### config.mk
export PLATFORM = asap7
export DESIGN_NAME = bcd_alu_seq
export DESIGN_NICKNAME = d
export VERILOG_FILES = /design/src/rtl/bcd_alu_pkg.sv /design/src/rtl/bin2bcd_seq.sv /design/src/rtl/bcd_alu_seq.sv
export SDC_FILE = /design/constraint.sdc
export NUM_CORES = 2
export LEC_CHECK = 0
export BUFFER_PORTS_ARGS = -buffer_cell BUFx4_ASAP7_75t_R
export CAP_MARGIN = 25
export CORE_ASPECT_RATIO = 0.9
export CORE_MARGIN = 1
export CORE_UTILIZATION = 35
export CORNER = WC
export CTS_CLUSTER_SIZE = 28
export DETAILED_ROUTE_END_ITERATION = 16
export PLACE_DENSITY_LB_ADDON = 0.3
export SYNTH_ARGS = -nofsm -noshare
export SYNTH_HDL_FRONTEND = slang
export SYNTH_HIERARCHICAL = 1
export SYNTH_MINIMUM_KEEP_SIZE = 0
export SYNTH_SLANG_ARGS = --single-unit
### constraint.sdc
# times in ps, capacitances in fF
create_clock -name clk -period 1310 [get_ports clk]
set_clock_uncertainty 15 [all_clocks]
set_input_delay 262 -clock clk [delete_from_list [all_inputs] [get_ports clk]]
set_output_delay 262 -clock clk [all_outputs]
set_load 3 [all_outputs]
### src/rtl/bcd_alu_pkg.sv
// Shared definitions for the sequential signed-BCD calculator ALU:
// operation codes, controller states and the all-nines result pattern.
package bcd_alu_pkg;

  localparam logic [2:0] OP_ADD = 3'd0;
  localparam logic [2:0] OP_SUB = 3'd1;
  localparam logic [2:0] OP_MUL = 3'd2;
  localparam logic [2:0] OP_DIV = 3'd3;

  typedef enum logic [2:0] {
    S_IDLE,
    S_CONV,
    S_SCALE,
    S_EXEC,
    S_CHECK,
    S_TOBCD
  } state_t;

  // BCD pattern with the lowest 'digits' nibbles set to 9 (up to 9 digits).
  // Callers slice the width they need.
  function automatic logic [35:0] all_nines(input int unsigned digits);
    logic [35:0] v;
    v = '0;
    for (int i = 0; i < 9; i++) begin
      if (i < digits) v[i*4 +: 4] = 4'h9;
    end
    return v;
  endfunction

endpackage

### src/rtl/bin2bcd_seq.sv
// Serial double-dabble converter: one bit per cycle, BIN_W cycles after load.
// 'done' pulses for one cycle once 'bcd' holds the converted value; 'bcd'
// then stays stable until the next load.
module bin2bcd_seq #(
  parameter int BIN_W     = 27,
  parameter int DIGIT_NUM = 8
) (
  input  logic                   clk,
  input  logic                   rst_n,
  input  logic                   load,
  input  logic [BIN_W-1:0]       bin,
  output logic                   busy,
  output logic                   done,
  output logic [DIGIT_NUM*4-1:0] bcd
);

  localparam int DW    = DIGIT_NUM * 4;
  localparam int CNT_W = $clog2(BIN_W + 1);

  logic [BIN_W-1:0] sh;
  logic [CNT_W-1:0] cnt;
  logic [DW-1:0]    adj;

  // Add-3 correction on every digit that would exceed 9 after the next shift.
  always_comb begin
    // NOTE: assigning a default before any conditional update keeps this
    // purely combinational; a path that leaves it unassigned infers a latch.
    adj = bcd;
    for (int i = 0; i < DIGIT_NUM; i++) begin
      if (bcd[i*4 +: 4] >= 4'd5) adj[i*4 +: 4] = bcd[i*4 +: 4] + 4'd3;
    end
  end

  // Shift register and bit counter; done is a single-cycle pulse.
  always_ff @(posedge clk or negedge rst_n) begin
    // NOTE: sequential state uses non-blocking assignments so every register
    // samples the pre-edge values, independent of statement order.
    if (!rst_n) begin
      sh   <= '0;
      cnt  <= '0;
      busy <= 1'b0;
      done <= 1'b0;
      bcd  <= '0;
    end else begin
      done <= 1'b0;
      if (load) begin
        sh   <= bin;
        bcd  <= '0;
        cnt  <= CNT_W'(BIN_W);
        busy <= 1'b1;
      end else if (busy) begin
        bcd <= {adj[DW-2:0], sh[BIN_W-1]};
        sh  <= {sh[BIN_W-2:0], 1'b0};
        cnt <= cnt - 1'b1;
        if (cnt == CNT_W'(1)) begin
          busy <= 1'b0;
          done <= 1'b1;
        end
      end
    end
  end

endmodule

### src/rtl/bcd_alu_seq.sv
// Multi-cycle signed-BCD calculator ALU with decimal-point alignment.
// Flow: IDLE -> CONV (BCD->binary, Horner) -> SCALE (dp alignment) -> EXEC
// (add/sub 1 cycle, shift-add mul, restoring div) -> CHECK (overflow/error)
// -> TOBCD (serial double-dabble) -> IDLE with a one-cycle done pulse.
// Define BCD_ALU_DIV_EN to build the divider; without it op 3 is illegal.
module bcd_alu_seq
  import bcd_alu_pkg::*;
#(
  parameter int DIGIT_NUM = 8,
  parameter int DP_W      = 3
) (
  input  logic                   clk,
  input  logic                   rst_n,
  input  logic                   start,
  output logic                   ready,
  input  logic [2:0]             operation,
  input  logic                   op0_sign,
  input  logic                   op1_sign,
  input  logic [DIGIT_NUM*4-1:0] op0,
  input  logic [DIGIT_NUM*4-1:0] op1,
  input  logic [DP_W-1:0]        op0_dp,
  input  logic [DP_W-1:0]        op1_dp,
  output logic                   done,
  output logic [DIGIT_NUM*4-1:0] result,
  output logic                   result_sign,
  output logic [DP_W-1:0]        result_dp,
  output logic                   overflow,
  output logic                   error
);

  localparam int unsigned LIMIT_I = 10 ** DIGIT_NUM;
  localparam int BIN_W = $clog2(LIMIT_I);
  localparam int W     = 2 * BIN_W;
  localparam int DW    = DIGIT_NUM * 4;
  localparam int CNT_W = $clog2(W + 1);

  localparam logic [W-1:0]  LIMIT     = W'(LIMIT_I);
  localparam logic [35:0]   NINES_ALL = all_nines(DIGIT_NUM);
  localparam logic [DW-1:0] NINES     = NINES_ALL[DW-1:0];

  state_t state, state_nx;

  logic [CNT_W-1:0] cnt;
  logic [2:0]       op_r;
  logic             s0_r, s1_r;
  logic [DW-1:0]    d0_r, d1_r;
  logic [DP_W-1:0]  dp0_r, dp1_r;
  logic [W-1:0]     m0, m1, mag;
  logic             sign_r, in_err;
  logic             err_r, ovf_r, sign_f;

  logic             op_legal, is_div;
  logic             scale_m0;
  logic [DP_W-1:0]  scale_n;
  logic [DP_W:0]    dp_calc;
  logic [CNT_W-1:0] exec_len;
  logic [3:0]       dig0, dig1;
  logic             s1_eff, as_sign;
  logic [W-1:0]     as_mag;
  logic [W-1:0]     fin_mag;
  logic             chk_err, chk_ovf, chk_sign;

  logic             conv_load, conv_busy, conv_done;
  logic [DW-1:0]    bcd;

`ifdef BCD_ALU_DIV_EN
  logic [W-1:0] rem, rem_diff;
  logic [W:0]   rem_sh;
  logic         rem_ge;

  assign op_legal = (op_r <= OP_DIV);
  assign is_div   = (op_r == OP_DIV);

  // One restoring-division step: shift in the next dividend bit, subtract if it fits.
  always_comb begin
    rem_sh   = {rem, m0[W-1]};
    rem_ge   = (rem_sh >= {1'b0, m1});
    rem_diff = rem_sh[W-1:0] - m1;
  end
`else
  assign op_legal = (op_r <= OP_MUL);
  assign is_div   = 1'b0;
`endif

  assign ready     = (state == S_IDLE) && !conv_busy;
  assign conv_load = (state == S_CHECK);
  assign dig0      = d0_r[DW-1 -: 4];
  assign dig1      = d1_r[DW-1 -: 4];

  // Alignment plan: which operand is scaled, for how many cycles, and the result dp.
  always_comb begin
    scale_m0 = 1'b0;
    scale_n  = '0;
    dp_calc  = '0;
    exec_len = CNT_W'(1);
    if (op_r == OP_ADD || op_r == OP_SUB) begin
      if (dp0_r < dp1_r) begin
        scale_m0 = 1'b1;
        scale_n  = dp1_r - dp0_r;
        dp_calc  = {1'b0, dp1_r};
      end else begin
        scale_n  = dp0_r - dp1_r;
        dp_calc  = {1'b0, dp0_r};
      end
    end else if (op_r == OP_MUL) begin
      dp_calc  = {1'b0, dp0_r} + {1'b0, dp1_r};
      exec_len = CNT_W'(BIN_W);
    end else if (is_div) begin
      scale_m0 = 1'b1;
      scale_n  = dp1_r;
      dp_calc  = {1'b0, dp0_r};
      exec_len = CNT_W'(W);
    end
  end

  // Signed-magnitude add/sub: the larger magnitude decides the sign.
  always_comb begin
    s1_eff  = s1_r ^ (op_r == OP_SUB);
    as_mag  = m0 + m1;
    as_sign = s0_r;
    if (s0_r != s1_eff) begin
      if (m0 >= m1) begin
        as_mag  = m0 - m1;
        as_sign = s0_r;
      end else begin
        as_mag  = m1 - m0;
        as_sign = s1_eff;
      end
    end
  end

  // Result classification; error beats overflow, and an erroneous or zero
  // result is never reported as negative.
  always_comb begin
    fin_mag  = is_div ? m0 : mag;
    chk_err  = in_err || !op_legal || (is_div && (m1 == '0));
    chk_ovf  = !chk_err && ((fin_mag >= LIMIT) || ((op_r == OP_MUL) && dp_calc[DP_W]));
    chk_sign = !chk_err && (fin_mag != '0) && sign_r;
  end

  // Controller state register.
  always_ff @(posedge clk or negedge rst_n) begin
    if (!rst_n) state <= S_IDLE;
    else        state <= state_nx;
  end

  // Next-state logic; the shared counter times every multi-cycle phase.
  always_comb begin
    state_nx = state;
    case (state)
      S_IDLE:  if (start) state_nx = S_CONV;
      S_CONV:  if (cnt == CNT_W'(DIGIT_NUM - 1))
                 state_nx = (scale_n != '0) ? S_SCALE : S_EXEC;
      S_SCALE: if (cnt == CNT_W'(1)) state_nx = S_EXEC;
      S_EXEC:  if (cnt == CNT_W'(1)) state_nx = S_CHECK;
      S_CHECK: state_nx = S_TOBCD;
      S_TOBCD: if (conv_done) state_nx = S_IDLE;
      default: state_nx = S_IDLE;
    endcase
  end

  // Datapath, phase counter and registered outputs.
  always_ff @(posedge clk or negedge rst_n) begin
    if (!rst_n) begin
      cnt         <= '0;
      op_r        <= '0;
      s0_r        <= 1'b0;
      s1_r        <= 1'b0;
      d0_r        <= '0;
      d1_r        <= '0;
      dp0_r       <= '0;
      dp1_r       <= '0;
      m0          <= '0;
      m1          <= '0;
      mag         <= '0;
      sign_r      <= 1'b0;
      in_err      <= 1'b0;
      err_r       <= 1'b0;
      ovf_r       <= 1'b0;
      sign_f      <= 1'b0;
`ifdef BCD_ALU_DIV_EN
      rem         <= '0;
`endif
      done        <= 1'b0;
      result      <= '0;
      result_sign <= 1'b0;
      result_dp   <= '0;
      overflow    <= 1'b0;
      error       <= 1'b0;
    end else begin
      done <= 1'b0;
      case (state)
        S_IDLE: begin
          if (start) begin
            op_r   <= operation;
            s0_r   <= op0_sign;
            s1_r   <= op1_sign;
            d0_r   <= op0;
            d1_r   <= op1;
            dp0_r  <= op0_dp;
            dp1_r  <= op1_dp;
            m0     <= '0;
            m1     <= '0;
            mag    <= '0;
            sign_r <= 1'b0;
            in_err <= 1'b0;
            cnt    <= '0;
`ifdef BCD_ALU_DIV_EN
            rem    <= '0;
`endif
          end
        end
        S_CONV: begin
          m0   <= m0 * W'(10) + W'(dig0);
          m1   <= m1 * W'(10) + W'(dig1);
          d0_r <= d0_r << 4;
          d1_r <= d1_r << 4;
          if (dig0 > 4'd9 || dig1 > 4'd9) in_err <= 1'b1;
          if (cnt == CNT_W'(DIGIT_NUM - 1))
            cnt <= (scale_n != '0) ? CNT_W'(scale_n) : exec_len;
          else
            cnt <= cnt + 1'b1;
        end
        S_SCALE: begin
          if (scale_m0) m0 <= m0 * W'(10);
          else          m1 <= m1 * W'(10);
          cnt <= (cnt == CNT_W'(1)) ? exec_len : cnt - 1'b1;
        end
        S_EXEC: begin
          cnt <= cnt - 1'b1;
          if (op_r == OP_MUL) begin
            if (m1[0]) mag <= mag + m0;
            m0     <= m0 << 1;
            m1     <= m1 >> 1;
            sign_r <= s0_r ^ s1_r;
          end
`ifdef BCD_ALU_DIV_EN
          else if (is_div) begin
            rem    <= rem_ge ? rem_diff : rem_sh[W-1:0];
            m0     <= {m0[W-2:0], rem_ge};
            sign_r <= s0_r ^ s1_r;
          end
`endif
          else begin
            mag    <= as_mag;
            sign_r <= as_sign;
          end
        end
        S_CHECK: begin
          err_r  <= chk_err;
          ovf_r  <= chk_ovf;
          sign_f <= chk_sign;
        end
        S_TOBCD: begin
          if (conv_done) begin
            done        <= 1'b1;
            result      <= (err_r || ovf_r) ? NINES : bcd;
            result_sign <= sign_f;
            result_dp   <= dp_calc[DP_W-1:0];
            overflow    <= ovf_r;
            error       <= err_r;
          end
        end
        default: ;
      endcase
    end
  end

  // Conversion always runs so latency does not depend on the outcome.
  bin2bcd_seq #(
    .BIN_W     (BIN_W),
    .DIGIT_NUM (DIGIT_NUM)
  ) u_bin2bcd (
    .clk   (clk),
    .rst_n (rst_n),
    .load  (conv_load),
    .bin   (fin_mag[BIN_W-1:0]),
    .busy  (conv_busy),
    .done  (conv_done),
    .bcd   (bcd)
  );

endmodule

# Word-level counts from Yosys, hierarchy flattened
# Cells that the tools add are included.
# totals
word_cells,185
input_bits,78
regBits,356
out_inout_bits,40
# op_classes
mul,2
n_addsub,20
order_cmp,14
reduce_logical,31
eq_ne,21
mux,67
bitwise_logic,2
# op_table
cell,count
2-to-1 mux 54 bit,9
one-hot mux 54 bit (4 select lines),2
2-to-1 mux 32 bit,5
one-hot mux 32 bit (2 select lines),2
adder 54 x 4 -> 54 bit,2
adder 54 bit,2
multiplier 54 x 3 -> 53 bit (second input constant),2
one-hot mux 54 bit (2 select lines),1
subtractor 54 bit,2
greater-or-equal comparator 54 x 27 -> 1 bit (second input constant),1
greater-or-equal comparator 54 bit,1
2-to-1 mux 27 bit,2
nonzero test 54 bit,1
2-to-1 mux 4 bit,9
greater-or-equal comparator 4 x 3 -> 1 bit (second input constant),8
2-to-1 mux 6 bit,5
adder 4 x 2 -> 4 bit (second input constant),7
2-to-1 mux 3 bit,9
one-hot mux 6 bit (4 select lines),1
one-hot mux 3 bit (6 select lines),1
2-to-1 mux 1 bit,16
!= test 2 bit (second input constant),8
2-to-1 mux 5 bit,3
AND reduction 2 bit,5
other kinds (30),53

# Longest topological paths before layout
# logic_depth
word_depth,7
mapped_depth,19
mapped_depth_nobuf,17

# Cells and area by module
# The synthesis kept the hierarchy.
# modules_own_cells
mod,seq_area_each_um2,n_inst,cells_per_inst,area_per_inst_um2
bcd_alu_seq,109.933,1,6068,709.069
bin2bcd_seq,25.019,1,390,54.748

# Worst setup path before layout
# OpenSTA, ideal clock, no wires.
# synth_path
kind,reg-to-reg
startpoint,register m0[4]
endpoint,register m0[44]
n_path_buf,3
synth_period_minus_slack_ps,1101.2
path_slack_ps,208.8
t_required_ps,1257.4
t_arrival_ps,1048.7
setup_time_ps,37.6
stages_incl_launch_ff,20
cell_sequence,DFFASRHQNx1 BUFx3 BUFx2 XOR2x2 FAx1 NOR2x1 AO22x1 AO21x1 XNOR2x2 AND3x1 AND3x1 AND5x1 AND5x1 AND2x2 AND4x1 BUFx3 AND5x1 XNOR2x2 OA21x2 AOI21x1
# synth_between
elab_chain_len,3
word_cells_on_any_way,4
classes_between,add/sub (1); mul (1); mux (2)
# synth_rtl
element,line_no,text
from (decl),bcd_alu_seq.sv:48,"logic [W-1:0] m0, m1, mag;"
from (signal assigned),bcd_alu_seq.sv:214,m0 <= m0 * W'(10) + W'(dig0);
from (signal assigned),bcd_alu_seq.sv:225,if (scale_m0) m0 <= m0 * W'(10);
from (signal assigned),bcd_alu_seq.sv:233,m0 <= m0 << 1;
multiplier 54 x 3 -> 53 bit (*),"bcd_alu_seq.sv:214, bcd_alu_seq.sv:225",
adder 54 x 4 -> 54 bit / 2-to-1 mux 54 bit (equally long branches),"bcd_alu_seq.sv:214, bcd_alu_seq.sv:225",
one-hot mux 54 bit (4 select lines) (*),bcd_alu_seq.sv:192,case (state)
# Every way passes the cells marked *; elsewhere a longest branch is shown, timed or not. The select of a mux whose other input is x is not followed.
# A chain may end at the register's enable or synchronous reset.

# Worst setup path after layout
# layout_path
startpoint,register m0[2]
endpoint,register m0[35]
# Same word-level chain as after synthesis.

==> out/summary.txt <==
RR Endpoint -> m0[35]$_DFFE_PN0P_
Die ar. -> 2370 µm²
most frequent cells in the layout -> AO21x1, INVx1, NAND2x1
io pins -> 118
Iter 0 DRT Violations -> 1,658
nets -> 6,781
dpl ws -> 84.5 ps
WHS Endpoint -> result_dp[2]$_DFFE_PN0P_
n_diodes -> 0
CP max stage cell -> DFFASRHQNx1
TritonCTS clock tree -> built
Finish-stage setup viols -> 0
CP Capture Type -> flip-flop
Avg Inst Size Synth -> 0.118 µm²
area growth from synthesis to final layout -> 4.30%
FF+latch count, synth -> 356
Remaining Overflow, GRT -> 0
relative max-transition margin -> 20.8%
Cells after Synth -> 6,458
Max stage delay on crit path -> 148 ps
CTS Root Cell -> BUFx16f
largest net degree at the start of global routing -> 97
XOR/XNOR share of the synthesized area -> 12.7%
setup ws final -> 72.7 ps
post-CTS setup buffer count -> 0
Clock Sinks -> 356
M3 Track Usage GR -> 20.3%
core area -> 2170 µm²
Final period util -> 94.4%
Die W -> 51.2 µm
number of max-cap violations -> 0
1st-pass router iterations -> 5
setup TNS -> 0 ps
grt M4 use -> 2.84%
Final Max Slew Viols -> 0
sequential cell area fraction in the yosys report -> 17.7%
first-pass GRT wire length -> 32,200 µm
r2r setup slk -> 73 ps
routed wire length -> 22,100 µm
drt wl/cell -> 3.11 µm
vias in the first global route -> 54.3k
post-DR vias/cell -> 8.98
worst-margin pin slew -> 253 ps
Arr. time, crit path -> 1317 ps
Hold Crit Class -> flip-flop to flip-flop
complex-gate fraction of the synthesized area -> 30.9%
ANT nets after route -> 0
Max Root-Sink Buffers -> 3
die outline height -> 46.3 µm
GR Util M2 -> 27.6%
GPL Wtd Cong -> 0.638
Most Frequent Cell on Critical Path -> AND3x1
Synth area leader -> DFFASRHQNx1
ranking of synthesized cells by area -> DFFASRHQNx1, AO21x1, XNOR2x2
row cnt -> 163
RSZ-0062 raised after global routing -> no
Synth top area share -> 17.7%
DR vias -> 63.9k
initial core utilization -> 35.3%
Post-synth ARST share -> 100%
Mapped Area -> 764 µm²
clock-pin slew on the worst setup and hold paths -> 22 ps
Yosys warning total -> 33
TritonCTS Buffers -> 25
worst reg2reg path startpoint -> m0[2]$_DFFE_PN0P_
hold path cells -> 1
Max FO, Critical Path -> 12
GR peak layer -> M2
GRT Overall Usage -> 10.7%
HPWL after DPL -> 17,500 µm
Critical Path RT -> 1390 ps
status -> finished clean
share of cells above drive strength 1 -> 37.6%
Simple-Gate Fraction of Synth Area -> 27.0%
Adder-Cell Fraction of Synth Area -> 4.38%
Final Critical Period -> 1237 ps
worst-path cell chain -> NOR2x1 -> AND2x2 -> FAx1 -> NOR2x1 -> AO22x1 -> AO21x1 -> XNOR2x2 -> AND3x1 -> AND3x1 -> AND5x1 -> AND5x1 -> AND2x2 -> AND4x1 -> BUFx2 -> AND3x1 -> XOR2x2 -> AO221x1 -> OA21x2
crit path kind -> flip-flop to flip-flop
post-CTS resize count -> 0
Fmax -> 0.808 GHz
Cell variety after synth -> 54
Hold Vio Cnt, Final -> 0
Setup crit start kind -> flip-flop
Worst R2R Path Depth -> 18
Port Buf Inserts -> 117
largest family of logic cells by synthesized area -> compound AO/OA/AOI/OAI gates
Top FF cell, synth -> DFFASRHQNx1
Worst-Skew Late Latency -> 139 ps
commonest non-fill, non-tap cell in the layout -> AO21x1
Hold Crit Start -> result_dp[2]$_DFFE_PN0P_
# DRC -> 0
H-tree levels -> 1
CTS Hold Bufs -> 0
[cells by family after synthesis]
kind of cell / count (synthesis)
DFF: 356
and+or+nand+nor: 2271
adders and majority gates: 247
AOI/OAI and AO/OA: 2043
buffers and inverters: 937
other: 2
xor gates and xnor gates: 602
[worst max path at each step]
stage	end	startpoint	cells past startpoint
after floorplan	m0[44]$_DFFE_PN0P_	m0[4]$_DFFE_PN0P_	19
after CTS	m0[35]$_DFFE_PN0P_	m0[2]$_DFFE_PN0P_	18
after detailed placement	m0[35]$_DFFE_PN0P_	m0[2]$_DFFE_PN0P_	18
final	m0[35]$_DFFE_PN0P_	m0[2]$_DFFE_PN0P_	18
after global routing	m0[35]$_DFFE_PN0P_	m0[2]$_DFFE_PN0P_	18
after global placement	m0[35]$_DFFE_PN0P_	m0[2]$_DFFE_PN0P_	18
[flip-flops by register name, indices dropped and copies added, names as in the netlist, 3 cells and up]
| register | count |
|---|---|
| dp0_r | 3 |
| m0 | 54 |
| u_bin2bcd/cnt | 5 |
| op_r | 3 |
| d1_r | 32 |
| d0_r | 32 |
| mag | 54 |
| result_dp | 3 |
| cnt | 6 |
| m1 | 54 |
| u_bin2bcd/sh | 27 |
| state | 3 |
| dp1_r | 3 |
| u_bin2bcd/bcd | 32 |
| result | 32 |
[worst max-delay path, delay by kind of cell, from the launching register on]
family,cells,cell delay [ps]
AOI/OAI and AO/OA,4,174
buffers and inverters,1,85
xor gates and xnor gates,2,90
and+or+nand+nor,10,616
DFF,1,148
adders and majority gates,1,78
[through the flow]
step	cell area (µm²)	hold slack (ps)	utilization [%]	cells
after floorplan	779	62.5	-	6812
after global placement	783	68.0	36.2	7070
after detailed placement	783	69.6	36.2	7070
after CTS	797	64.3	36.8	7115
after global routing	797	72.4	36.8	7115
final	797	69.1	36.8	7115
[per-layer routing]
| layer | vias to the layer above | routed length [µm] |
|---|---|---|
| M7 | - | 0 |
| M6 | 0 | 3 |
| M1 | 22900 | - |
| M5 | 6 | 432 |
| M4 | 362 | 2800 |
| M2 | 36100 | 8770 |
| M3 | 4516 | 10100 |
[synthesized netlist by cell type, types with 4 or more instances]
library cell	count
XNOR2x1	4
OA21x2	371
AND4x1	87
OA31x2	19
OR4x1	50
OA222x2	12
MAJx2	233
OR3x1	281
BUFx3	44
BUFx6f	9
AOI22x1	39
NOR2x1	277
OA22x2	24
FAx1	14
AND2x2	449
OAI21x1	188
OA211x2	157
DFFASRHQNx1	356
AO21x2	11
NOR3x1	10
AOI21x1	141
AO31x2	22
AO221x1	183
NAND2x1	472
XOR2x2	268
AO22x1	81
INVx1	482
AOI211x1	38
AOI221x1	14
AO32x1	60
OR2x2	238
AO222x2	5
XNOR2x2	327
OAI22x1	46
OA221x2	7
BUFx2	386
NAND3x1	32
AND3x1	307
AO21x1	610
AO211x2	13
AND5x1	48
BUFx4f	10
OR5x1	12
[cell type report]
class | count | area (µm²)
clock buffers | 35 | 12.3
clock inverters | 10 | 1.30
fillers | 10600 | 1370
inverters | 486 | 21.4
multi-input cells | 5163 | 572
flip-flops and latches | 356 | 135
well taps | 408 | 11.9
tie cells | 356 | 15.6
repair buffers | 301 | 26.8
Power is left out: the tool's default activity adds up to more than one toggle a clock period on the data nets, which glitch-free logic cannot reach.
